==> src/rtl/fios_result_reducer.sv <==
// rtl/fios_result_reducer.sv - collects FIOS result limbs and applies the final conditional subtraction
// Limb-serial R - P is formed while limbs arrive; R or D is selected once the top limb borrow is known.
module fios_result_reducer #(
   parameter int S      = 8,
   parameter int LIMB_W = 17
) (
   input  logic              clock_i,
   input  logic              reset_i,
   input  logic              p_load_i,
   input  logic [LIMB_W-1:0] p_i,
   output logic              p_loaded_o,
   input  logic              res_valid_i,
   input  logic [LIMB_W-1:0] res_i,
   output logic              in_ready_o,
   output logic              out_valid_o,
   output logic [LIMB_W-1:0] out_data_o,
   output logic              out_last_o,
   input  logic              out_ready_i,
   output logic              error_o
);

   localparam int CW = $clog2(S + 1);
   localparam int IW = (S > 1) ? $clog2(S) : 1;

   typedef enum logic {COLLECT, EMIT} state_t;

   state_t            state_q, state_d;
   logic [LIMB_W-1:0] p_mem [S];
   logic [LIMB_W-1:0] r_buf [S];
   logic [LIMB_W-1:0] d_buf [S];
   logic [CW-1:0]     col_cnt_q, col_cnt_d;
   logic [IW-1:0]     load_cnt_q, load_cnt_d;
   logic [IW-1:0]     emit_cnt_q, emit_cnt_d;
   logic [IW-1:0]     p_idx, col_idx;
   logic              borrow_q, borrow_d;
   logic              sel_d_q, sel_d_d;
   logic              p_loaded_q, p_loaded_d;
   logic              error_q, error_d;
   logic              p_legal, p_wr, r_wr, col_top;
   logic [LIMB_W:0]   diff, top;

   assign in_ready_o  = (state_q == COLLECT) && p_loaded_q;
   assign p_loaded_o  = p_loaded_q;
   assign error_o     = error_q;
   assign out_valid_o = (state_q == EMIT);
   assign out_last_o  = (state_q == EMIT) && (emit_cnt_q == IW'(S - 1));
   assign out_data_o  = (state_q != EMIT) ? '0 :
                        (sel_d_q ? d_buf[emit_cnt_q] : r_buf[emit_cnt_q]);

   assign col_idx = col_cnt_q[IW-1:0];
   assign col_top = (col_cnt_q == CW'(S));

   always_comb begin
      state_d    = state_q;
      col_cnt_d  = col_cnt_q;
      load_cnt_d = load_cnt_q;
      emit_cnt_d = emit_cnt_q;
      borrow_d   = borrow_q;
      sel_d_d    = sel_d_q;
      p_loaded_d = p_loaded_q;
      error_d    = error_q;

      p_legal = (state_q == COLLECT) && (col_cnt_q == '0);
      p_wr    = p_load_i && p_legal && !reset_i;
      r_wr    = res_valid_i && in_ready_o && !p_wr && !reset_i;
      p_idx   = p_loaded_q ? '0 : load_cnt_q;
      diff    = {1'b0, res_i} - {1'b0, p_mem[col_idx]} - {{LIMB_W{1'b0}}, borrow_q};
      top     = {1'b0, res_i} - {{LIMB_W{1'b0}}, borrow_q};

      if ((p_load_i && !p_legal) || (res_valid_i && !in_ready_o) || (p_load_i && res_valid_i))
         error_d = 1'b1;

      // A load after completion restarts at limb 0 and invalidates the stored modulus.
      if (p_wr) begin
         if (p_idx == IW'(S - 1)) begin
            load_cnt_d = '0;
            p_loaded_d = 1'b1;
         end else begin
            load_cnt_d = p_idx + IW'(1);
            p_loaded_d = 1'b0;
         end
      end

      if (r_wr) begin
         if (col_top) begin
            sel_d_d   = !top[LIMB_W];
            state_d   = EMIT;
            col_cnt_d = '0;
            borrow_d  = 1'b0;
         end else begin
            borrow_d  = diff[LIMB_W];
            col_cnt_d = col_cnt_q + CW'(1);
         end
      end

      if (state_q == EMIT && out_ready_i) begin
         if (emit_cnt_q == IW'(S - 1)) begin
            emit_cnt_d = '0;
            col_cnt_d  = '0;
            borrow_d   = 1'b0;
            state_d    = COLLECT;
         end else begin
            emit_cnt_d = emit_cnt_q + IW'(1);
         end
      end
   end

   always_ff @(posedge clock_i or posedge reset_i) begin
      if (reset_i) begin
         state_q    <= COLLECT;
         col_cnt_q  <= '0;
         load_cnt_q <= '0;
         emit_cnt_q <= '0;
         borrow_q   <= 1'b0;
         sel_d_q    <= 1'b0;
         p_loaded_q <= 1'b0;
         error_q    <= 1'b0;
      end else begin
         state_q    <= state_d;
         col_cnt_q  <= col_cnt_d;
         load_cnt_q <= load_cnt_d;
         emit_cnt_q <= emit_cnt_d;
         borrow_q   <= borrow_d;
         sel_d_q    <= sel_d_d;
         p_loaded_q <= p_loaded_d;
         error_q    <= error_d;
      end
   end

   // Limb storage is not reset; p_loaded_o gates its use.
   always_ff @(posedge clock_i) begin
      if (p_wr)
         p_mem[p_idx] <= p_i;
      if (r_wr && !col_top) begin
         r_buf[col_idx] <= res_i;
         d_buf[col_idx] <= diff[LIMB_W-1:0];
      end
   end

endmodule

==> config.mk <==
export PLATFORM = ihp-sg13g2
export DESIGN_NAME = fios_result_reducer
export DESIGN_NICKNAME = d
export VERILOG_FILES = /design/src/rtl/fios_result_reducer.sv
export SDC_FILE = /design/constraint.sdc
export NUM_CORES = 1
export LEC_CHECK = 0
export BUFFER_PORTS_ARGS = -buffer_cell sg13g2_buf_4
export CAP_MARGIN = 0
export CORE_ASPECT_RATIO = 0.5
export CORE_MARGIN = 20
export CORE_UTILIZATION = 40
export CTS_CLUSTER_DIAMETER = 30
export CTS_CLUSTER_SIZE = 5
export DETAILED_ROUTE_END_ITERATION = 6
export PLACE_DENSITY_LB_ADDON = 0.12
export SLEW_MARGIN = 20
export SYNTH_ARGS = -nofsm -noshare
export SYNTH_HDL_FRONTEND = slang
export SYNTH_SLANG_ARGS = --single-unit
==> constraint.sdc <==
create_clock -name clock_i -period 2.6 [get_ports clock_i]
set_input_delay 0.52 -clock clock_i [delete_from_list [all_inputs] [get_ports clock_i]]
set_output_delay 0.52 -clock clock_i [all_outputs]
set_load 0.05 [all_outputs]
==> results of run 1 <==
-- kinds of logic (layout without fill, tap and decap cells) --
logic type      count (synthesis)  after routing
compound gates                267            267
simple gates                  415            415
other cells                     1            408
xor+xnor                       39             39
buf+inv                       230            496
flops                         423            423
mux                           357            357
-- worst max-delay path: cells and delay by family, from the launching register on --
kind | cells | cell delay (ps)
flops | 1 | 370
mux | 2 | 540
buf+inv | 3 | 560
simple gates | 1 | 110
-- final timing paths --
path / to / depth (start not counted)
setup reg to reg: d_buf[5][12] / 17
max in group asynchronous: col_cnt_q[3] / 4
setup / recovery: out_data_o[3] / 6
min in group asynchronous: emit_cnt_q[1] / 2
hold reg to reg: d_buf[0][14] / 2
hold / removal: d_buf[0][14] / 2
-- Yosys cell counts (2+ instances only) --
master           instances  area (µm²)
sg13g2_nor3_2            2        32.7
sg13g2_mux4_1          112        4270
sg13g2_mux2_1          243        4410
sg13g2_buf_2            57         517
sg13g2_or4_1             2        29.0
sg13g2_inv_1            24         131
sg13g2_buf_8             7         165
sg13g2_and3_1            3        38.1
sg13g2_o21ai_1         211        1910
sg13g2_a21o_1            4        50.8
sg13g2_nand3b_1          3        38.1
sg13g2_and2_1           30         272
sg13g2_nor3_1           19         172
sg13g2_nand4_1           9        98.0
sg13g2_buf_4            20         290
sg13g2_or3_1             2        25.4
sg13g2_xnor2_1          34         494
sg13g2_nand3_1          28         254
sg13g2_a21o_2            3        43.5
sg13g2_mux2_2            2        39.9
sg13g2_nor4_1            4        43.5
sg13g2_a22oi_1           7        75.9
sg13g2_nor2b_1           4        36.3
sg13g2_a221oi_1          7         102
sg13g2_a21oi_2           2        29.0
sg13g2_buf_16            3         136
sg13g2_nand2_1         230        1670
sg13g2_a21oi_1          33         299
sg13g2_dfrbpq_1        423       20700
sg13g2_nor4_2            2        43.5
sg13g2_buf_1           116         842
sg13g2_inv_4             2        21.8
sg13g2_nor2_1           48         348
sg13g2_nand2b_1         13         118
sg13g2_or2_1            11        99.8
sg13g2_and4_1            2        29.0
sg13g2_xor2_1            5        72.6
-- routing by layer --
metal | up-vias | track usage (%)
Metal3 | 92 | 13.9
Metal4 | 6 | 0.00694
Metal5 | - | 0.107
Metal2 | 6261 | 17.5
Metal1 | 7420 | -
-- registers in the layout (all words and copies together), names as in the netlist --
name / cells
borrow_q: 1
col_cnt_q: 4
d_buf: 136
emit_cnt_q: 3
error_o: 1
load_cnt_q: 3
out_valid_o: 1
p_loaded_o: 1
p_mem: 136
r_buf: 136
sel_d_q: 1
-- stage by stage --
stage	instances	util [%]
finish	2405	52.5
floorplan	2139	-
global route	2405	52.5
global placement	2203	45.3
CTS	2394	52.3
detailed placement	2203	45.3
-- layout make-up --
class	instances	area, µm²
clock buffers	143	6180
tie cells	408	2960
clock inverters	45	272
flip-flops and latches	423	20700
repair buffers	281	2900
fillers	4867	43800
inverters	27	160
multi-input cells	1078	15200
-- power groups by stage --
stage	registers, W	logic, W	clock network [W]
finish	0.0124	0.00748	0.0105
global route	0.0125	0.00817	0.0108
CTS	0.0124	0.00741	0.0105
floorplan	0.0121	0.00600	0
global placement	0.0125	0.00730	0
detailed placement	0.0125	0.00735	0
-- what timing repair did --
action                     in CTS  in global routing
resized for setup               2                 15
hold buffers                    0                  0
setup buffers                   3                 11
setup endpoints to repair      33                 59
pin swaps                       3                  9
hold endpoints to repair        0                  0
==> results.md, run 1 <==
| Quantity | Value | Unit |
| --- | --- | --- |
| Cell Area, Synth | 0.0380 | mm² |
| Number of iterations in the first detailed-routing pass | 4 | - |
| Port Buf Inserts | 60 | - |
| Main combinational cell family by area after synthesis | multiplexers | - |
| Cell Chain, Critical Path | buf_4 -> buf_2 -> mux4_1 -> mux4_1 -> and2_1 -> buf_4 | - |
| Power density of the placed cells | 626 | mW/mm² |
| CP required | 2080 | ps |
| Pin count of the biggest net entering global routing | 17 | - |
| Nets@finish | 2380 | - |
| Post-synthesis mux area share | 22.9 | % |
| Post-synthesis compound-gate area fraction | 6.61 | % |
| H-Tree Level Count | 4 | - |
| Clock-pin slew reported for the worst setup and hold paths after clock tree synthesis | 20 | ps |
| Most frequent standard cell in the layout excluding fill and tap cells | sg13g2_dfrbpq_1 | - |
| IR drop worst, VDD | 30200 | µV |
| Actual slew at the worst max-slew pin | 550 | ps |
| Number of inserted diodes | 0 | - |
| Gp weighted congestion | 0.474 | - |
| Total track usage | 7.79 | % |
| # rows | 56 | - |
| Type of element launching the critical path | flop | - |
| Max incr delay on CP | 370 | ps |
| Clock Power Share | 34.5 | % |
| Fraction of the yosys area taken by sequential cells | 54.5 | % |
| I/O pin cnt | 61 | - |
| Metal2 wire length | 36600 | µm |
| CTS Buf Count | 122 | - |
| Crit path time final | 2440 | ps |
| Drt total wl | 73500 | µm |
| Simple-gate portion of the synthesized area | 8.90 | % |
| Sum of Metal3 wire segment lengths after detailed routing | 35700 | µm |
| Setup repair after global routing missed its margin | false | - |
| Starting density of the core | 41.2 | % |
| Number of well taps | 0 | - |
| Predominant post-synthesis flop cell | sg13g2_dfrbpq_1 | - |
| Worst hold path class | reg -> reg | - |
| Share of final-layout standard cells stronger than drive strength 1 | 13.3 | % |
| Violated checks | fanout limit | - |
| Final Hold Viols | 0 | - |
| First-pass GRT wire length | 111000 | µm |
| Highest Signal Layer | Metal5 | - |
| First DRT Iteration DRCs | 466 | - |
| Setup violators final | 0 | - |
| Horizontal extent of the die | 476 | µm |
| Switching Power | 0.00724 | W |
| Max Fclk | 0.410 | GHz |
| Total Power Consumption | 0.0303 | W |
| Critical Path Sink Type | output pin | - |
| Xor and xnor area share after synthesis | 1.49 | % |
| Critical-path top delay cell | sg13g2_dfrbpq_1 | - |
| Vias in the first global route | 15100 | - |
| Setup Crit Path Kind | reg -> out | - |
| Result of the run | complete, but fails checks | - |
| Root buffer cell | sg13g2_buf_16 | - |
| PnR worst setup slack | 159 | ps |
| Syn Area/Cell | 22.0 | µm² |
| Dpl cell area | 0.0418 | mm² |
| Slew headroom | 78.0 | % |
| Relative area change from synthesis to final layout | 27.3 | % |
| Setup TNS after final layout | 0 | ps |
| Critical path startpoint | emit_cnt_q[0] | - |
| Clock tree skew after final layout | 11.6 | ps |
| Total length of routed Metal4 wires | 946 | µm |
| Placeable core area | 0.0923 | mm² |
| Switching Fraction | 23.9 | % |
| Sum of overflow across all layers after global routing | 0 | - |
| Final std cell area, no fill | 0.0484 | mm² |
| Placed wire-length estimate after detailed placement | 54000 | µm |
| Start of the worst register-to-register path | col_cnt_q[0] | - |
| Combinational share of power | 24.7 | % |
| Worst-skew pair later-pin latency | 340 | ps |
| Number of antenna violations at the first check in global routing | 0 | - |
| Worst setup slack for register-to-register paths | 170 | ps |
| Via Count | 13800 | - |
| Cell internal power dissipation | 0.0231 | W |
| Top library cells by usage in the layout, fill and taps aside | sg13g2_dfrbpq_1 (421), sg13g2_tiehi (408), sg13g2_mux2_1 (241) | - |
| Count of different cell masters after synthesis | 42 | - |
| Final worst path period share | 93.9 | % |
| CTS Buffer Depth | 3 | - |
| Number of remaining DRC errors | 0 | - |
| Yosys reg bits | 423 | - |
| Hold Slack | 278 | ps |
| Max-slew violations | 0 | - |
| Vias per Instance | 5.73 | - |
| Setup slack at placement | -146 | ps |
| Part of the total power dissipated in sequential elements | 40.8 | % |
| Count of nets left with antenna violations after detail routing | 0 | - |
| Number of clock sinks | 423 | - |
| Detail-routed net length per standard cell | 30.6 | µm |
| Highest fanout seen on the critical path | 7 | - |
| Pins over their fanout limit | 1 | - |
| Static leakage | 3120 | nW |
| Arrival time of the worst setup path | 1920 | ps |
| Startpoint of the worst hold path | d_buf[0][14] | - |
| Chip Height | 258 | µm |
| Die Outline Area | 0.123 | mm² |
| Max-capacitance violation count | 0 | - |
| CTS tree | built | - |
| Gate count after technology mapping | 1732 | - |
| Count of warnings emitted by yosys | 1 | - |
Note: power is estimated with default switching activity, not from simulation.
==> run 2: changes to the inputs <==
--- a/config.mk
+++ b/config.mk
@@ -9,7 +9,7 @@
 export CAP_MARGIN = 0
 export CORE_ASPECT_RATIO = 0.5
 export CORE_MARGIN = 20
-export CORE_UTILIZATION = 40
+export CORE_UTILIZATION = 35
 export CTS_CLUSTER_DIAMETER = 30
 export CTS_CLUSTER_SIZE = 5
 export DETAILED_ROUTE_END_ITERATION = 6
==> results.md, run 2 (synthesis gave the netlist of run 1 again) <==
| Quantity | Value | Unit | vs previous |
| --- | --- | --- | --- |
| Root buffer cell | sg13g2_buf_16 | - |  |
| Start of the worst register-to-register path | col_cnt_q[0] | - |  |
| Setup TNS after final layout | 0 | ps | unchanged |
| Clock tree skew after final layout | 8.84 | ps | -2.77 ps |
| Chip Height | 273 | µm | +5.8% |
| Setup violators final | 0 | - | unchanged |
| Largest registers | d_buf (136), p_mem (136), r_buf (136) | - |  |
| Actual slew at the worst max-slew pin | 437 | ps | -114 ps |
| IR drop worst, VDD | 11100 | µV | -63% |
| Power density of the placed cells | 664 | mW/mm² | +6.0% |
| Vias per Instance | 5.71 | - | -0.37% |
| Highest fanout seen on the critical path | 8 | - | +1 |
| Port Buf Inserts | 60 | - | unchanged |
| Number of buffer and inverter stages on the critical path | 2 | - | -1 |
| Clock-pin slew reported for the worst setup and hold paths after clock tree synthesis | 20 | ps | about the same |
| CTS Buf Count | 164 | - | +34% |
| I/O pin cnt | 61 | - | unchanged |
| Register area | 0.0207 | mm² | about the same |
| Horizontal extent of the die | 506 | µm | +6.3% |
| Critical-path top delay cell | sg13g2_dfrbpq_2 | - |  |
| Total area of multi-input combinational cells | 0.0152 | mm² | about the same |
| # rows | 60 | - | +7.1% |
| Die Outline Area | 0.138 | mm² | +13% |
| Most frequent standard cell in the layout excluding fill and tap cells | sg13g2_dfrbpq_1 | - |  |
| PnR worst setup slack | 164 | ps | +5.27 ps |
| H-Tree Level Count | 5 | - | +1 |
| Detail-routed net length per standard cell | 31.2 | µm | +2.3% |
| Number of inserted diodes | 0 | - | unchanged |
| CP required | 2850 | ps | +770 ps |
| Worst setup slack for register-to-register paths | 160 | ps | about the same |
| Arrival time of the worst setup path | 2680 | ps | +760 ps |
| Static leakage | 3870 | nW | +24% |
| Slew headroom | 82.6 | % | +4.5 points |
| CTS Buffer Depth | 4 | - | +1 |
| Cell Chain, Critical Path | buf_8 -> mux2_1 -> mux4_1 -> o21ai_1 -> xor2_1 -> mux2_1 -> o21ai_1 -> nand3_1 -> a21o_2 -> a221oi_1 -> a21o_2 -> xnor2_1 -> buf_4 -> o21ai_1 | - |  |
| Placed wire-length estimate after detailed placement | 55900 | µm | +3.3% |
| Placeable core area | 0.106 | mm² | +14% |
| Type of element launching the critical path | flop | - |  |
| Critical Path Sink Type | flop | - |  |
| Layout Cells excl Fill | 2446 | - | +1.7% |
| Number of well taps | 0 | - | unchanged |
| Max incr delay on CP | 230 | ps | -140 ps |
| Hold Path Stages | 2 | - | unchanged |
| Pins over their fanout limit | 1 | - | unchanged |
| Worst path top cell family by delay | compound AO/OA/AOI/OAI gates | - |  |
| Depth of the worst register-to-register path | 14 | - | -3 |
| Setup slack at placement | -23.1 | ps | +123 ps |
| CTS tree | built | - |  |
| CP dominant cell by count | sg13g2_o21ai_1 | - |  |
| Final Hold Viols | 0 | - | unchanged |
| End point of the most critical hold path | d_buf[6][11] | - |  |
| Drt total wl | 76400 | µm | +4.0% |
| Via Count | 14000 | - | +1.3% |
| Worst-skew pair later-pin latency | 380 | ps | +40 ps |
| First DRT Iteration DRCs | 508 | - | +9.0% |
| Count of nets left with antenna violations after detail routing | 0 | - | unchanged |
| Setup Crit Path Kind | reg -> reg | - |  |
| Starting density of the core | 36.0 | % | -5.2 points |
| Top library cells by usage in the layout, fill and taps aside | sg13g2_dfrbpq_1 (422), sg13g2_tiehi (408), sg13g2_mux2_1 (242) | - |  |
| Gp weighted congestion | 0.458 | - | -3.4% |
| Number of iterations in the first detailed-routing pass | 4 | - | unchanged |
| Max-slew violations | 0 | - | unchanged |
| Sum of overflow across all layers after global routing | 0 | - | unchanged |
| Relative area change from synthesis to final layout | 32.7 | % |  |
| Worst hold path class | reg -> reg | - |  |
| Total track usage | 7.14 | % | -0.66 points |
| Result of the run | complete, but fails checks | - |  |
| Fraction of the core area covered by cells at the end of the flow | 47.8 | % | -4.7 points |
| Number of antenna violations at the first check in global routing | 0 | - | unchanged |
| Startpoint of the worst hold path | d_buf[6][11] | - |  |
| Violated checks | fanout limit | - |  |
| Reg2Reg Capture Point | d_buf[5][15] | - |  |
| Pin count of the biggest net entering global routing | 17 | - | unchanged |
| Max Fclk | 0.411 | GHz | +0.22% |
| First-pass GRT wire length | 114000 | µm | +2.9% |
| Critical path depth | 14 | - | +8 |
| Vias in the first global route | 15300 | - | +1.1% |
| Total Power Consumption | 0.0335 | W | +11% |
| Share of final-layout standard cells stronger than drive strength 1 | 15.0 | % | +1.7 points |
| Number of remaining DRC errors | 0 | - | unchanged |
| Max-capacitance violation count | 0 | - | unchanged |
| Number of clock sinks | 423 | - | unchanged |
| Nets@finish | 2411 | - | +1.3% |
| Cell count after placement | 2195 | - | -0.36% |
| Crit path time final | 2440 | ps | -5.27 ps |
| Final worst path period share | 93.7 | % | -0.20 points |
| Fillcell total | 5845 | - | +20% |
| Setup repair after global routing missed its margin | true | - |  |
run 2: cell count changes in the layout (fill, tap and decap cells not counted), sizes merged:
cell / change
inv: +9
buf: +32
run 2: area by class of cell:
cell class                 instances  area share, %
multi-input combinational       1078           30.1
tie                              408           5.87
clock inverter                    54          0.669
clock buffer                     186           16.3
sequential                       423           41.1
inverter                          27          0.316
timing repair buffer             270           5.59
run 2: metal layers:
metal   GRT usage, %  routed length [µm]
Metal5             0                   0
Metal2          16.0               38600
Metal4        0.0581                 587
Metal3          12.8               37200
run 2: through the flow:
step,area [µm²],hold slack (ps)
final,50500,278
after CTS,50300,281
after global placement,41700,271
after detailed placement,41700,276
after floorplan,41000,262
after global routing,50500,292
run 2: timing repair:
item | in CTS | in global routing
endpoints found under the setup margin | 6 | 84
gates resized for setup | 0 | 20
pin swaps | 1 | 15
hold buffers | 0 | 0
hold endpoints to repair | 0 | 0
setup buffers | 1 | 11
run 2: how the worst max path moves through the flow:
| stage | from | end | slack (ps) |
|---|---|---|---|
| global route | col_cnt_q[0] | d_buf[7][15] | -60 |
| detailed placement | col_cnt_q[0] | d_buf[1][15] | -20 |
| floorplan | res_i[6] | d_buf[0][15] | 420 |
| finish | col_cnt_q[0] | d_buf[5][15] | 160 |
| CTS | col_cnt_q[2] | d_buf[5][15] | 9 |
| global placement | col_cnt_q[0] | d_buf[1][15] | -20 |
run 2: power by group:
group / switching (W) / total, W / internal [W]
Sequential: 0.000747 / 0.0124 / 0.0116
Clock: 0.00338 / 0.0136 / 0.0102
Combinational: 0.00371 / 0.00757 / 0.00387
run 2: worst reg2reg max path, stage delays in order, from the launching register on:
cell and delay [ps]:
sg13g2_dfrbpq_2 230, sg13g2_buf_8 110, sg13g2_mux2_1 160, sg13g2_mux4_1 190
sg13g2_o21ai_1 110, sg13g2_xor2_1 210, sg13g2_mux2_1 200, sg13g2_o21ai_1 50
sg13g2_nand3_1 140, sg13g2_a21o_2 170, sg13g2_a221oi_1 170, sg13g2_a21o_2 190
sg13g2_xnor2_1 140, sg13g2_buf_4 170, sg13g2_o21ai_1 70
==> run 3: changes to the inputs <==
--- a/config.mk
+++ b/config.mk
@@ -5,7 +5,7 @@
 export SDC_FILE = /design/constraint.sdc
 export NUM_CORES = 1
 export LEC_CHECK = 0
-export BUFFER_PORTS_ARGS = -buffer_cell sg13g2_buf_4
+export BUFFER_PORTS_ARGS = -buffer_cell sg13g2_buf_2
 export CAP_MARGIN = 0
 export CORE_ASPECT_RATIO = 0.5
 export CORE_MARGIN = 20
==> results.md, run 3 (synthesis gave the netlist of run 1 again) <==
| Quantity | Value | Unit | vs previous |
| --- | --- | --- | --- |
| Root buffer cell | sg13g2_buf_16 | - |  |
| CTS Buffer Depth | 3 | - | -1 |
| Hold Slack | 278 | ps | -0.171 ps |
| Setup TNS after final layout | 0 | ps | unchanged |
| Count of nets left with antenna violations after detail routing | 0 | - | unchanged |
| Number of well taps | 0 | - | unchanged |
| Placed wire-length estimate after detailed placement | 55500 | µm | -0.64% |
| Nets@finish | 2396 | - | -0.62% |
| CP required | 2800 | ps | -50 ps |
| Share of final-layout standard cells stronger than drive strength 1 | 13.1 | % | -2.0 points |
| Placeable core area | 0.106 | mm² | unchanged |
| Vias in the first global route | 15100 | - | -1.3% |
| Type of element launching the critical path | flop | - |  |
| Crit path time final | 2500 | ps | +67.6 ps |
| Number of antenna violations at the first check in global routing | 0 | - | unchanged |
| Detail-routed net length per standard cell | 30.7 | µm | -1.8% |
| Max Fclk | 0.399 | GHz | -2.7% |
| Register area | 0.0207 | mm² | about the same |
| # rows | 60 | - | unchanged |
| Actual slew at the worst max-slew pin | 657 | ps | +220 ps |
| Vias per Instance | 5.69 | - | -0.30% |
| Pins over their fanout limit | 1 | - | unchanged |
| Total Power Consumption | 0.0302 | W | -9.9% |
| Final worst path period share | 96.3 | % | +2.6 points |
| Pin count of the biggest net entering global routing | 17 | - | unchanged |
| Static leakage | 3940 | nW | +2.0% |
| Power density of the placed cells | 625 | mW/mm² | -5.9% |
| Number of remaining DRC errors | 0 | - | unchanged |
| First DRT Iteration DRCs | 405 | - | -20% |
| IR drop worst, VDD | 12500 | µV | +13% |
| Drt total wl | 74500 | µm | -2.5% |
| Worst-skew pair later-pin latency | 340 | ps | -40 ps |
| CTS tree | built | - |  |
| Clock-pin slew reported for the worst setup and hold paths after clock tree synthesis | 20 | ps | about the same |
| Result of the run | complete, but fails checks | - |  |
| Top library cells by usage in the layout, fill and taps aside | sg13g2_dfrbpq_1 (421), sg13g2_tiehi (408), sg13g2_mux2_1 (243) | - |  |
| Via Count | 13800 | - | -1.0% |
| Max-slew violations | 0 | - | unchanged |
| Number of iterations in the first detailed-routing pass | 5 | - | +1 |
| Arrival time of the worst setup path | 2700 | ps | +20 ps |
| Number of hold-repair buffers added at the cts stage | 0 | - | unchanged |
| Critical Path Sink Type | flop | - |  |
| Number of clock sinks | 423 | - | unchanged |
| Setup Crit Path Kind | reg -> reg | - |  |
| H-Tree Level Count | 4 | - | -1 |
| Fillcell total | 5970 | - | +2.1% |
| Max-capacitance violation count | 0 | - | unchanged |
| Relative area change from synthesis to final layout | 27.1 | % |  |
| I/O pin cnt | 61 | - | unchanged |
| Fraction of the core area covered by cells at the end of the flow | 45.8 | % | -2.0 points |
| Most frequent standard cell in the layout excluding fill and tap cells | sg13g2_dfrbpq_1 | - |  |
| Setup violators final | 0 | - | unchanged |
| Largest registers | d_buf (136), p_mem (136), r_buf (136) | - |  |
| Clock tree skew after final layout | 10.5 | ps | +1.62 ps |
| CTS Buf Count | 123 | - | -25% |
| Port Buf Inserts | 60 | - | unchanged |
| Number of inserted diodes | 0 | - | unchanged |
| Slew headroom | 73.8 | % | -8.8 points |
| Worst hold path class | reg -> reg | - |  |
| Total track usage | 6.96 | % | -0.18 points |
| Gp weighted congestion | 0.462 | - | +0.98% |
| Starting density of the core | 36.0 | % | unchanged |
| Dpl cell area | 0.0417 | mm² | about the same |
| Horizontal extent of the die | 506 | µm | unchanged |
| Total area of multi-input combinational cells | 0.0152 | mm² | -0.16% |
| First-pass GRT wire length | 111000 | µm | -2.6% |
| Violated checks | fanout limit | - |  |
| Sum of overflow across all layers after global routing | 0 | - | unchanged |
| Highest fanout seen on the critical path | 8 | - | unchanged |
| Final Hold Viols | 0 | - | unchanged |
| Chip Height | 273 | µm | unchanged |
| Final std cell area, no fill | 0.0483 | mm² | -4.2% |
| Die Outline Area | 0.138 | mm² | unchanged |
[run 3: cell types whose count changed in the layout (fill, tap and decap cells not counted), moves of 5 or more]
| cell | change |
|---|---|
| sg13g2_buf_2 | +53 |
| sg13g2_buf_16 | -48 |
| sg13g2_buf_1 | +25 |
| sg13g2_inv_1 | +5 |
| sg13g2_buf_8 | +15 |
| sg13g2_buf_4 | -68 |
[run 3: what timing repair did]
action	in CTS	in global routing
setup buffers	0	17
pin swaps	0	11
endpoints found under the setup margin	25	56
resized for setup	1	13
[run 3: worst paths after layout]
check	slack (ps)	end	depth (start not counted)	startpoint
worst max-delay path	100	d_buf[0][13]	14	col_cnt_q[0]
worst min-delay path	280	d_buf[2][2]	2	d_buf[2][2]
worst max register to register	100	d_buf[0][13]	14	col_cnt_q[0]
worst min register to register	280	d_buf[2][2]	2	d_buf[2][2]
max in group asynchronous	1580	col_cnt_q[0]	4	reset_i
min in group asynchronous	530	error_o	2	reset_i
[run 3: area by class of cell]
cell class / instances / area share [%]
Clock buffer: 137 / 12.5
Clock inverter: 59 / 0.755
Inverter: 27 / 0.330
Multi-Input combinational cell: 1078 / 31.4
Sequential cell: 423 / 42.9
Tie cell: 408 / 6.13
Timing Repair Buffer: 296 / 5.95
[run 3: power breakdown]
group,internal (W),switching (W),total [W]
clock network,0.00748,0.00279,0.0103
logic,0.00389,0.00368,0.00757
registers,0.0116,0.000740,0.0123
[run 3: through the flow]
step	worst slack (ps)	instances
after detailed placement	-74.0	2215
after global routing	-36.6	2428
after global placement	-17.7	2215
after CTS	15.6	2411
after floorplan	423	2139
final	96.8	2428
[run 3: metal layers]
metal	part of all wire [%]	wire (µm)	GRT usage [%]
Metal2	51	37900	15.5
Metal3	48	35900	12.5
Metal4	0.81	602	0.0918
Metal5	0	0	0
[run 3: critical path: stages, from the launching register on]
cell and delay, ps:
sg13g2_dfrbpq_2 250, sg13g2_buf_2 140, sg13g2_mux4_1 270, sg13g2_mux2_1 190
sg13g2_xnor2_1 180, sg13g2_nand4_1 170, sg13g2_o21ai_1 120, sg13g2_nand3_1 100
sg13g2_buf_4 100, sg13g2_a21o_2 140, sg13g2_a221oi_1 180, sg13g2_a221oi_1 160
sg13g2_xnor2_1 150, sg13g2_buf_8 120, sg13g2_o21ai_1 100
